--- config.mk ---
export PLATFORM = ihp-sg13g2
export DESIGN_NAME = tr_flag_unit_flat
export DESIGN_NICKNAME = d
export VERILOG_FILES = /design/src/rtl/tr_flag_unit_if.sv /design/src/rtl/tr_flag_unit.sv /design/src/flat_wrapper.sv
export SDC_FILE = /design/constraint.sdc
export NUM_CORES = 1
export LEC_CHECK = 0
export BUFFER_PORTS_ARGS = -buffer_cell sg13g2_buf_4
export CAP_MARGIN = 0
export CORE_MARGIN = 20
export CORE_UTILIZATION = 47
export DETAILED_ROUTE_END_ITERATION = 16
export PLACE_DENSITY_LB_ADDON = 0.05
export SYNTH_ARGS = -nofsm -noshare
export SYNTH_HDL_FRONTEND = slang
export SYNTH_SLANG_ARGS = --single-unit
export TNS_END_PERCENT = 10
--- constraint.sdc ---
create_clock -name clk_i -period 2.29 [get_ports clk_i]
set_input_delay 0.458 -clock clk_i [delete_from_list [all_inputs] [get_ports clk_i]]
set_output_delay 0.458 -clock clk_i [all_outputs]
set_load 0.01 [all_outputs]
--- src/rtl/tr_flag_unit_if.sv ---
// Handshake/bus bundle for tr_flag_unit: producer result channels in,
// registered TR/flags and branch condition out.
interface tr_flag_unit_if #(
    parameter int WIDTH  = 32,
    parameter int NUM_CH = 2
);
    logic [NUM_CH-1:0]            in_valid;
    logic [NUM_CH-1:0]            in_ready;
    logic [NUM_CH-1:0][WIDTH-1:0] in_result;
    logic [NUM_CH-1:0]            in_carry;
    logic [NUM_CH-1:0]            in_ovf;
    logic [3:0]                   flag_mask;
    logic                         sticky_clr;
    logic [2:0]                   cond;
    logic                         out_valid;
    logic                         out_ready;
    logic [WIDTH-1:0]             tr;
    logic                         tr_zf;
    logic                         tr_nf;
    logic                         tr_cf;
    logic                         tr_vf;
    logic                         sticky_vf;
    logic                         cond_true;

    modport master (
        output in_valid, in_result, in_carry, in_ovf, flag_mask, sticky_clr, cond, out_ready,
        input  in_ready, out_valid, tr, tr_zf, tr_nf, tr_cf, tr_vf, sticky_vf, cond_true
    );

    modport slave (
        input  in_valid, in_result, in_carry, in_ovf, flag_mask, sticky_clr, cond, out_ready,
        output in_ready, out_valid, tr, tr_zf, tr_nf, tr_cf, tr_vf, sticky_vf, cond_true
    );
endinterface

--- src/rtl/tr_flag_unit.sv ---
// TR result register with ZF/NF/CF/VF derivation, sticky overflow and branch
// condition evaluation, fed by NUM_CH producers through a fixed/RR arbiter.
module tr_flag_unit #(
    parameter int WIDTH  = 32,
    parameter int NUM_CH = 2,
    parameter int ARB_RR = 0
) (
    input logic          clk_i,
    input logic          rst_n_i,
    tr_flag_unit_if.slave bus
);
    localparam int PW = (NUM_CH > 1) ? $clog2(NUM_CH) : 1;

    typedef struct packed {
        logic vf;
        logic cf;
        logic nf;
        logic zf;
    } flags_t;

    flags_t            flg_q, flg_d, flg_new;
    logic [WIDTH-1:0]  tr_q, tr_d, res_g;
    logic              vld_q, vld_d;
    logic              sv_q, sv_d;
    logic [PW-1:0]     ptr_q, ptr_d, gnt;
    logic              gnt_vld, accept, capture;
    logic [NUM_CH-1:0] rdy;

    // Scan from the pointer downwards so the channel closest to it is kept last.
    always_comb begin
        int idx;
        gnt     = '0;
        gnt_vld = 1'b0;
        idx     = 0;
        for (int k = NUM_CH - 1; k >= 0; k--) begin
            idx = (ARB_RR != 0) ? int'(ptr_q) + k : k;
            if (idx >= NUM_CH) idx = idx - NUM_CH;
            if (bus.in_valid[PW'(idx)]) begin
                gnt     = PW'(idx);
                gnt_vld = 1'b1;
            end
        end
    end

    assign accept  = !vld_q | bus.out_ready;
    assign capture = accept & gnt_vld;
    assign res_g   = bus.in_result[gnt];

    always_comb begin
        rdy = '0;
        for (int g = 0; g < NUM_CH; g++)
            rdy[g] = capture & (gnt == PW'(g));
    end
    assign bus.in_ready = rdy;

    always_comb begin
        flg_new.vf = bus.in_ovf[gnt];
        flg_new.cf = bus.in_carry[gnt];
        flg_new.nf = res_g[WIDTH-1];
        flg_new.zf = (res_g == '0);
    end

    always_comb begin
        tr_d  = tr_q;
        flg_d = flg_q;
        vld_d = vld_q;
        ptr_d = ptr_q;
        if (capture) begin
            tr_d  = res_g;
            flg_d = flags_t'((flg_new & bus.flag_mask) | (flg_q & ~bus.flag_mask));
            vld_d = 1'b1;
            if (ARB_RR != 0)
                ptr_d = (gnt == PW'(NUM_CH - 1)) ? '0 : gnt + 1'b1;
        end else if (accept) begin
            vld_d = 1'b0;
        end
    end

    // A fresh VF=1 capture outranks a same-cycle clear.
    always_comb begin
        sv_d = sv_q;
        if (capture && bus.flag_mask[3] && flg_new.vf) sv_d = 1'b1;
        else if (bus.sticky_clr)                        sv_d = 1'b0;
    end

    always_ff @(posedge clk_i or negedge rst_n_i) begin
        if (!rst_n_i) begin
            tr_q  <= '0;
            flg_q <= flags_t'(4'b0001);
            vld_q <= 1'b0;
            sv_q  <= 1'b0;
            ptr_q <= '0;
        end else begin
            tr_q  <= tr_d;
            flg_q <= flg_d;
            vld_q <= vld_d;
            sv_q  <= sv_d;
            ptr_q <= ptr_d;
        end
    end

    always_comb begin
        unique case (bus.cond)
            3'b000:  bus.cond_true = 1'b1;
            3'b001:  bus.cond_true = flg_q.zf;
            3'b010:  bus.cond_true = !flg_q.zf;
            3'b011:  bus.cond_true = flg_q.nf ^ flg_q.vf;
            3'b100:  bus.cond_true = !(flg_q.nf ^ flg_q.vf);
            3'b101:  bus.cond_true = flg_q.cf;
            3'b110:  bus.cond_true = !flg_q.cf;
            default: bus.cond_true = 1'b0;
        endcase
    end

    assign bus.out_valid = vld_q;
    assign bus.tr        = tr_q;
    assign bus.tr_zf     = flg_q.zf;
    assign bus.tr_nf     = flg_q.nf;
    assign bus.tr_cf     = flg_q.cf;
    assign bus.tr_vf     = flg_q.vf;
    assign bus.sticky_vf = sv_q;
endmodule

--- src/flat_wrapper.sv ---
// flat-port wrapper written by rule: the top's interface ports become plain ports
module tr_flag_unit_flat 
#(
    parameter int WIDTH  = 32,
    parameter int NUM_CH = 2,
    parameter int ARB_RR = 0
)
  (clk_i, rst_n_i, bus_in_valid, bus_in_result, bus_in_carry, bus_in_ovf, bus_flag_mask, bus_sticky_clr, bus_cond, bus_out_ready, bus_in_ready, bus_out_valid, bus_tr, bus_tr_zf, bus_tr_nf, bus_tr_cf, bus_tr_vf, bus_sticky_vf, bus_cond_true);
  tr_flag_unit_if #(.WIDTH(WIDTH), .NUM_CH(NUM_CH)) bus_i ();
  input logic clk_i;
  input logic rst_n_i;
  input wire logic [$bits(bus_i.in_valid)-1:0] bus_in_valid;
  input wire logic [$bits(bus_i.in_result)-1:0] bus_in_result;
  input wire logic [$bits(bus_i.in_carry)-1:0] bus_in_carry;
  input wire logic [$bits(bus_i.in_ovf)-1:0] bus_in_ovf;
  input wire logic [$bits(bus_i.flag_mask)-1:0] bus_flag_mask;
  input wire logic [$bits(bus_i.sticky_clr)-1:0] bus_sticky_clr;
  input wire logic [$bits(bus_i.cond)-1:0] bus_cond;
  input wire logic [$bits(bus_i.out_ready)-1:0] bus_out_ready;
  output wire logic [$bits(bus_i.in_ready)-1:0] bus_in_ready;
  output wire logic [$bits(bus_i.out_valid)-1:0] bus_out_valid;
  output wire logic [$bits(bus_i.tr)-1:0] bus_tr;
  output wire logic [$bits(bus_i.tr_zf)-1:0] bus_tr_zf;
  output wire logic [$bits(bus_i.tr_nf)-1:0] bus_tr_nf;
  output wire logic [$bits(bus_i.tr_cf)-1:0] bus_tr_cf;
  output wire logic [$bits(bus_i.tr_vf)-1:0] bus_tr_vf;
  output wire logic [$bits(bus_i.sticky_vf)-1:0] bus_sticky_vf;
  output wire logic [$bits(bus_i.cond_true)-1:0] bus_cond_true;
  assign bus_i.in_valid = bus_in_valid;
  assign bus_i.in_result = bus_in_result;
  assign bus_i.in_carry = bus_in_carry;
  assign bus_i.in_ovf = bus_in_ovf;
  assign bus_i.flag_mask = bus_flag_mask;
  assign bus_i.sticky_clr = bus_sticky_clr;
  assign bus_i.cond = bus_cond;
  assign bus_i.out_ready = bus_out_ready;
  assign bus_in_ready = bus_i.in_ready;
  assign bus_out_valid = bus_i.out_valid;
  assign bus_tr = bus_i.tr;
  assign bus_tr_zf = bus_i.tr_zf;
  assign bus_tr_nf = bus_i.tr_nf;
  assign bus_tr_cf = bus_i.tr_cf;
  assign bus_tr_vf = bus_i.tr_vf;
  assign bus_sticky_vf = bus_i.sticky_vf;
  assign bus_cond_true = bus_i.cond_true;
  tr_flag_unit #(.WIDTH(WIDTH), .NUM_CH(NUM_CH), .ARB_RR(ARB_RR)) u_core (.clk_i(clk_i), .rst_n_i(rst_n_i), .bus(bus_i));
endmodule
==> out/qor.yml, run 1 <==
sta:
  holdWs_ns: 0.2995
  skew_ns: 0.004267
  worstMarginPinSlew_ns: 0.2377
  hold_viol: 0
  setup_violations: 0
  rsz0062_at_grt: "no"
  slew_headroom: 0.9052
  slew_viol_final: 0
  post-route-period-util: 0.6475
  tns_ns: 0
  fmax_mhz: 674.5
  finalCriticalPeriod_ns: 1.483
  setup_slack_ns: 0.8073
  drv_fanout: 0
global_route:
  overflow: 0
  antenna_found_initial: 0
  grt_first_pass_wirelength_mm: 9.626
  grt_usage: 0.06470
  grt_max_degree: 9
  grt_pass1_vias: 1323
drt:
  wirelength_metal2_mm: 3.707
  firstDrtPassIters: 4
  routed_wl_mm: 6.676
  drtAntennaViolNets: 0
  wl_per_cell_um: 30.62
  drc: 0
  dr_wl_metal3_mm: 2.855
  drt_iter0_drc: 31
  wl_metal4_um: 113
  avgViaCountPerCell: 5.606
  vias: 1222
clocking:
  cts.clk_slew.worst_paths_ns: 0.04
  cts_hold_buffers: 0
  clock_sinks: 38
  cts_htree_levels: 3
  cts_tree: "done"
  root_buffer: "buf_4"
  cts_setup_buffers: 0
  cts_buffers: 9
  cts_repair_resize_count: 0
  clk_latency_ns: 0.22
  cts_buffer_depth: 2
yosys:
  synth_area_leaders: "dfrbpq_1, mux2_1, buf_16, nor4_1, nor4_2"
  yosys_warnings: 1
  synth_nets: 199
  ys_seq_area_frac: 0.6057
  postSynthCellCount: 118
  syn_area_sq_um: 3074
  avgSynthCellArea_sq_um: 26.05
  synth_top_area_share: 0.6057
  ys_ff_latch: 38
  yosysUniqueCellTypes: 22
  yosysTopAreaCell: "dfrbpq_1"
worst_setup_path:
  crit_family: "buffers and inverters"
  path_buf_inv: 3
  max_stage_delay_ns: 0.16
  cpMostUsedCell: "buf_4"
  crit_path_end_kind: "primary output"
  cp.arrival_ns: 1.02
  path_cells: "buf_4 > inv_1 > a21oi_1 > nand2_1 > a221oi_1 > buf_4"
  worstSetupPathType: "primary input to primary output"
  worstPathRequired_ns: 1.83
  slowest_stage: "a221oi_1"
  worstSetupStartpointType: "primary input"
  crit_fanout: 4
power_and_ir_drop:
  power.density_nw_per_um2: 369.7
  power_mw: 1.607
  p_leak_nw: 148.8
  worst_ir_drop_vdd_v: 0.003311
final_layout:
  fillCellCount: 268
  layout_commonest_cell: "buf_4"
  final_layout_size_suffix_gt1_frac: 0.4771
  syn_to_final_growth_pct: 41.44
  diodes: 0
  layout_common_cells: "buf_4, dfrbpq_1, mux2_1"
  nets: 299
floorplan:
  die_x_um: 120.9
  pin_count: 122
  row_count: 20
  initial_core_util: 0.5042
  coreArea_sq_um: 6096
  die_area_sq_um: 14610
  die_y_um: 120.9
  tapcell.inserted: 0
placement:
  globalplace.congestion: 0.5657
  place.port_buffers: 85
  place.detailed.hpwl_mm: 5.784
  pre_cts_ws_ns: 0.8011
min_path:
  holdCritPathClass: "flop to flop"
run:
  maxCapViolations: 0
outcome:
  status: "finished, final reports clean"
==> cell usage after synthesis <==
cell type / number
o21ai_1: 3
tielo: 1
buf_8: 1
xor2_1: 1
nand3_1: 2
mux2_2: 2
nand2b_2: 1
nor4_2: 3
buf_1: 2
a221oi_1: 1
nand2b_1: 2
a21oi_1: 3
nand2_2: 3
buf_16: 3
mux2_1: 32
inv_1: 6
nor4_1: 7
nand4_1: 2
nand2_1: 2
dfrbpq_1: 38
nor2_1: 2
inv_8: 1
==> layout make-up <==
cell class                 count  area [sq um]  area share
clock inverter                 2         10.89    0.002504
timing repair buffer          95          1306      0.3005
multi-input combinational     66         979.8      0.2254
tie                            1         7.258    0.001669
clock buffer                   9         130.6     0.03005
inverter                       7         50.80     0.01169
sequential                    38          1862      0.4282
==> kinds of logic (layout without fill, tap and decap cells) <==
group	after synthesis	after routing	share of synthesized area
buf+inv	13	113	0.07320
xor+xnor	1	1	0.004723
compound gates	7	7	0.02243
flops	38	38	0.6057
simple gates	24	24	0.08973
other cells	1	1	0.002361
mux	34	34	0.2019
==> sequential cells by signal (all words and copies together), names as in the netlist <==
register              flops
u_core.bus.out_valid      1
u_core.bus.sticky_vf      1
u_core.bus.tr            32
u_core.bus.tr_cf          1
u_core.bus.tr_nf          1
u_core.bus.tr_vf          1
u_core.bus.tr_zf          1
==> power by group <==
part	switching (mW)	internal [mW]	total, mW
Clock	0.139	0.146	0.286
Sequential	0.0355	0.993	1.03
Combinational	0.104	0.189	0.293
Total	0.279	1.33	1.61
==> through the flow <==
| step | cells | util | instance area [sq um] |
|---|---|---|---|
| 6_report | 218 | 0.7131 | 4347 |
| 3_5_place_dp | 207 | 0.6899 | 4206 |
| 4_1_cts | 218 | 0.7131 | 4347 |
| 5_1_grt | 218 | 0.7131 | 4347 |
| 2_1_floorplan | 118 | - | 3074 |
| 3_3_place_gp | 207 | 0.6899 | 4206 |
==> worst min-delay path, stage by stage (launching register included) <==
cell      delay (ns)
dfrbpq_1        0.18
a21oi_1         0.05
nor2_1          0.04
==> worst paths after layout <==
path | slack [ns] | to | cells past startpoint | start
setup reg to reg | 1.17 | u_core.bus.tr[1] | 5 | u_core.bus.out_valid
max in group asynchronous | 1.33 | u_core.bus.tr[22] | 3 | rst_n_i
setup / recovery | 0.81 | bus_cond_true | 6 | bus_cond[0]
hold reg to reg | 0.30 | u_core.bus.tr_zf | 2 | u_core.bus.tr_zf
min in group asynchronous | 0.42 | u_core.bus.tr[1] | 1 | rst_n_i
hold / removal | 0.30 | u_core.bus.tr_zf | 2 | u_core.bus.tr_zf
==> layer usage <==
metal | part of all wire | GRT usage | up-vias
Metal5 | 0 | 0 | -
Metal4 | 0.017 | 0.003307 | 0
Metal3 | 0.43 | 0.09632 | 21
Metal2 | 0.56 | 0.1687 | 548
Metal1 | - | - | 653
No activity file was read; power rests on OpenSTA's default activity.
==> inputs of run 2 (changes only) <==
CORE_UTILIZATION = 39   (was 47)
clock period = 1.28 ns   (was 2.29 ns; I/O delays follow)
==> run 2 against run 1 <==
Sequential share of layout area is 0.71 points lower. Global-route usage fell by 0.78 points. Clock power is 82% higher.
==> out/qor.yml, run 2 (synthesis gave the netlist of run 1 again) <==
global_route:
  antenna_found_initial: 0  # unchanged
  grt_usage: 0.05688  # -0.007821
  grt_first_pass_wirelength_mm: 9.849  # +2.3%
  grt_max_degree: 9  # unchanged
  overflow: 0  # unchanged
  grt_pass1_vias: 1422  # +7.5%
worst_setup_path:
  max_stage_delay_ns: 0.19  # +0.03 ns
  crit_path_end_kind: "primary output"
  worstPathRequired_ns: 1.02  # -0.81 ns
  path_buf_inv: 1  # -2
  crit_family: "compound AO/OA/AOI/OAI gates"
  worstSetupPathType: "flop to primary output"
  crit_fanout: 3  # -1
  slowest_stage: "dfrbpq_2"
  cp.arrival_ns: 1.02  # about the same
  path_cells: "xor2_1 > a21oi_1 > nand2_1 > a221oi_1 > buf_4"
  worstSetupStartpointType: "flop"
sta:
  rsz0062_at_grt: "yes"
  post-route-period-util: 0.9957
  finalCriticalPeriod_ns: 1.274
  slew_viol_final: 0  # unchanged
  tns_ns: 0  # unchanged
  setup_violations: 0  # unchanged
  fmax_mhz: 784.6
  drv_fanout: 0  # unchanged
  holdWs_ns: 0.1944  # -0.1051 ns
  skew_ns: 0.003482  # -0.0007848 ns
  slew_headroom: 0.9059  # about the same
  worstMarginPinSlew_ns: 0.2358  # -0.001913 ns
  hold_viol: 0  # unchanged
drt:
  drc: 0  # unchanged
  wl_per_cell_um: 29.77  # -2.8%
  avgViaCountPerCell: 5.441  # -2.9%
  firstDrtPassIters: 4  # unchanged
  vias: 1208  # -1.1%
  drtAntennaViolNets: 0  # unchanged
  drt_iter0_drc: 55  # +77%
  routed_wl_mm: 6.608  # -1.0%
floorplan:
  coreArea_sq_um: 7345  # +20%
  die_area_sq_um: 16580  # +14%
  die_y_um: 128.8  # +6.5%
  tapcell.inserted: 0  # unchanged
  row_count: 22  # +10%
  initial_core_util: 0.4185  # -0.08569
  die_x_um: 128.8  # +6.5%
  pin_count: 122  # unchanged
final_layout:
  syn_to_final_growth_pct: 44.10
  fillCellCount: 365  # +36%
  final_layout_size_suffix_gt1_frac: 0.4910  # +0.01393
  nets: 303  # +1.3%
  layout_commonest_cell: "buf_4"
  layout_common_cells: "buf_4, dfrbpq_1, mux2_1"
  final_core_util: 0.6030  # -0.1101
  stdcell_area_sq_um: 4429  # +1.9%
  largest_reg_flops: 32  # unchanged
  diodes: 0  # unchanged
clocking:
  cts.clk_slew.worst_paths_ns: 0.04  # about the same
  cts_htree_levels: 3  # unchanged
  cts_tree: "done"
  clk_latency_ns: 0.22  # about the same
  cts_buffer_depth: 2  # unchanged
  clock_sinks: 38  # unchanged
  cts_buffers: 9  # unchanged
  root_buffer: "buf_4"
power_and_ir_drop:
  power_mw: 2.901  # +80%
  power.density_nw_per_um2: 655.0  # +77%
  worst_ir_drop_vdd_v: 0.006135  # +85%
  p_leak_nw: 223.8  # +50%
run:
  maxCapViolations: 0  # unchanged
min_path:
  holdCritPathClass: "primary input to flop"
placement:
  place.detailed.hpwl_mm: 5.645  # -2.4%
  place.port_buffers: 85  # unchanged
  globalplace.congestion: 0.5467  # -3.4%
  dpl-instance-area_sq_um: 4262  # +1.3%
outcome:
  status: "finished, final reports clean"
[run 2: changes by cell type in the layout (fill, tap and decap cells not counted)]
cell | before | now
buf_1 | 10 | 11
dfrbpq_1 | 38 | 36
dfrbpq_2 | 0 | 2
buf_8 | 0 | 3
[run 2: per-stage QoR]
step | std cells | worst slack, ns
5_1_grt | 222 | -0.1172
3_5_place_dp | 208 | 0.1808
6_report | 222 | 0.005534
3_3_place_gp | 208 | 0.1984
4_1_cts | 222 | -0.0004914
2_1_floorplan | 118 | 0.3658
[run 2: path summary, 6_finish.rpt]
kind	from	to	slack, ns	cells after the start
setup / recovery	u_core.bus.tr_vf	bus_cond_true	0.006	5
hold / removal	bus_sticky_clr	u_core.bus.sticky_vf	0.19	2
setup reg to reg	u_core.bus.out_valid	u_core.bus.tr[17]	0.35	4
hold reg to reg	u_core.bus.tr_zf	u_core.bus.tr_zf	0.29	2
max in group asynchronous	rst_n_i	u_core.bus.tr[25]	0.74	2
min in group asynchronous	rst_n_i	u_core.bus.tr[17]	0.24	1
[run 2: layer usage]
layer	GRT usage	wire length [um]	vias to the layer above
Metal1	-	-	659
Metal2	0.1426	3622	542
Metal3	0.09099	2969	7
Metal4	0	15	0
Metal5	0	0	-
[run 2: report_power, final]
group          internal [mW]  switching, mW
clock                  0.262          0.258
sequential              1.78         0.0605
combinational          0.354          0.187
total                   2.40          0.505
[run 2: layout make-up]
cell class / count / area, sq um / area share
timing repair buffer: 99 / 1384 / 0.3126
clock buffer: 9 / 130.6 / 0.02950
sequential: 38 / 1865 / 0.4211
multi-input combinational: 66 / 979.8 / 0.2212
inverter: 7 / 50.80 / 0.01147
clock inverter: 2 / 10.89 / 0.002458
tie: 1 / 7.258 / 0.001639
[run 2: worst register-to-register path: cells and delay by family, from the launching register on]
| family | cells | stage delay, ns |
|---|---|---|
| buffers and inverters | 1 | 0.23 |
| DFF | 1 | 0.20 |
| muxes | 1 | 0.21 |
| and+or+nand+nor | 2 | 0.17 |
[run 2: timing repair]
action / 4_1_cts / 5_1_grt
gates cloned: 0 / 0
resized for setup: 2 / 0
setup endpoints to repair: 1 / 1
hold buffers: 0 / 0
pin swaps: 4 / 0
setup buffers: 3 / 0
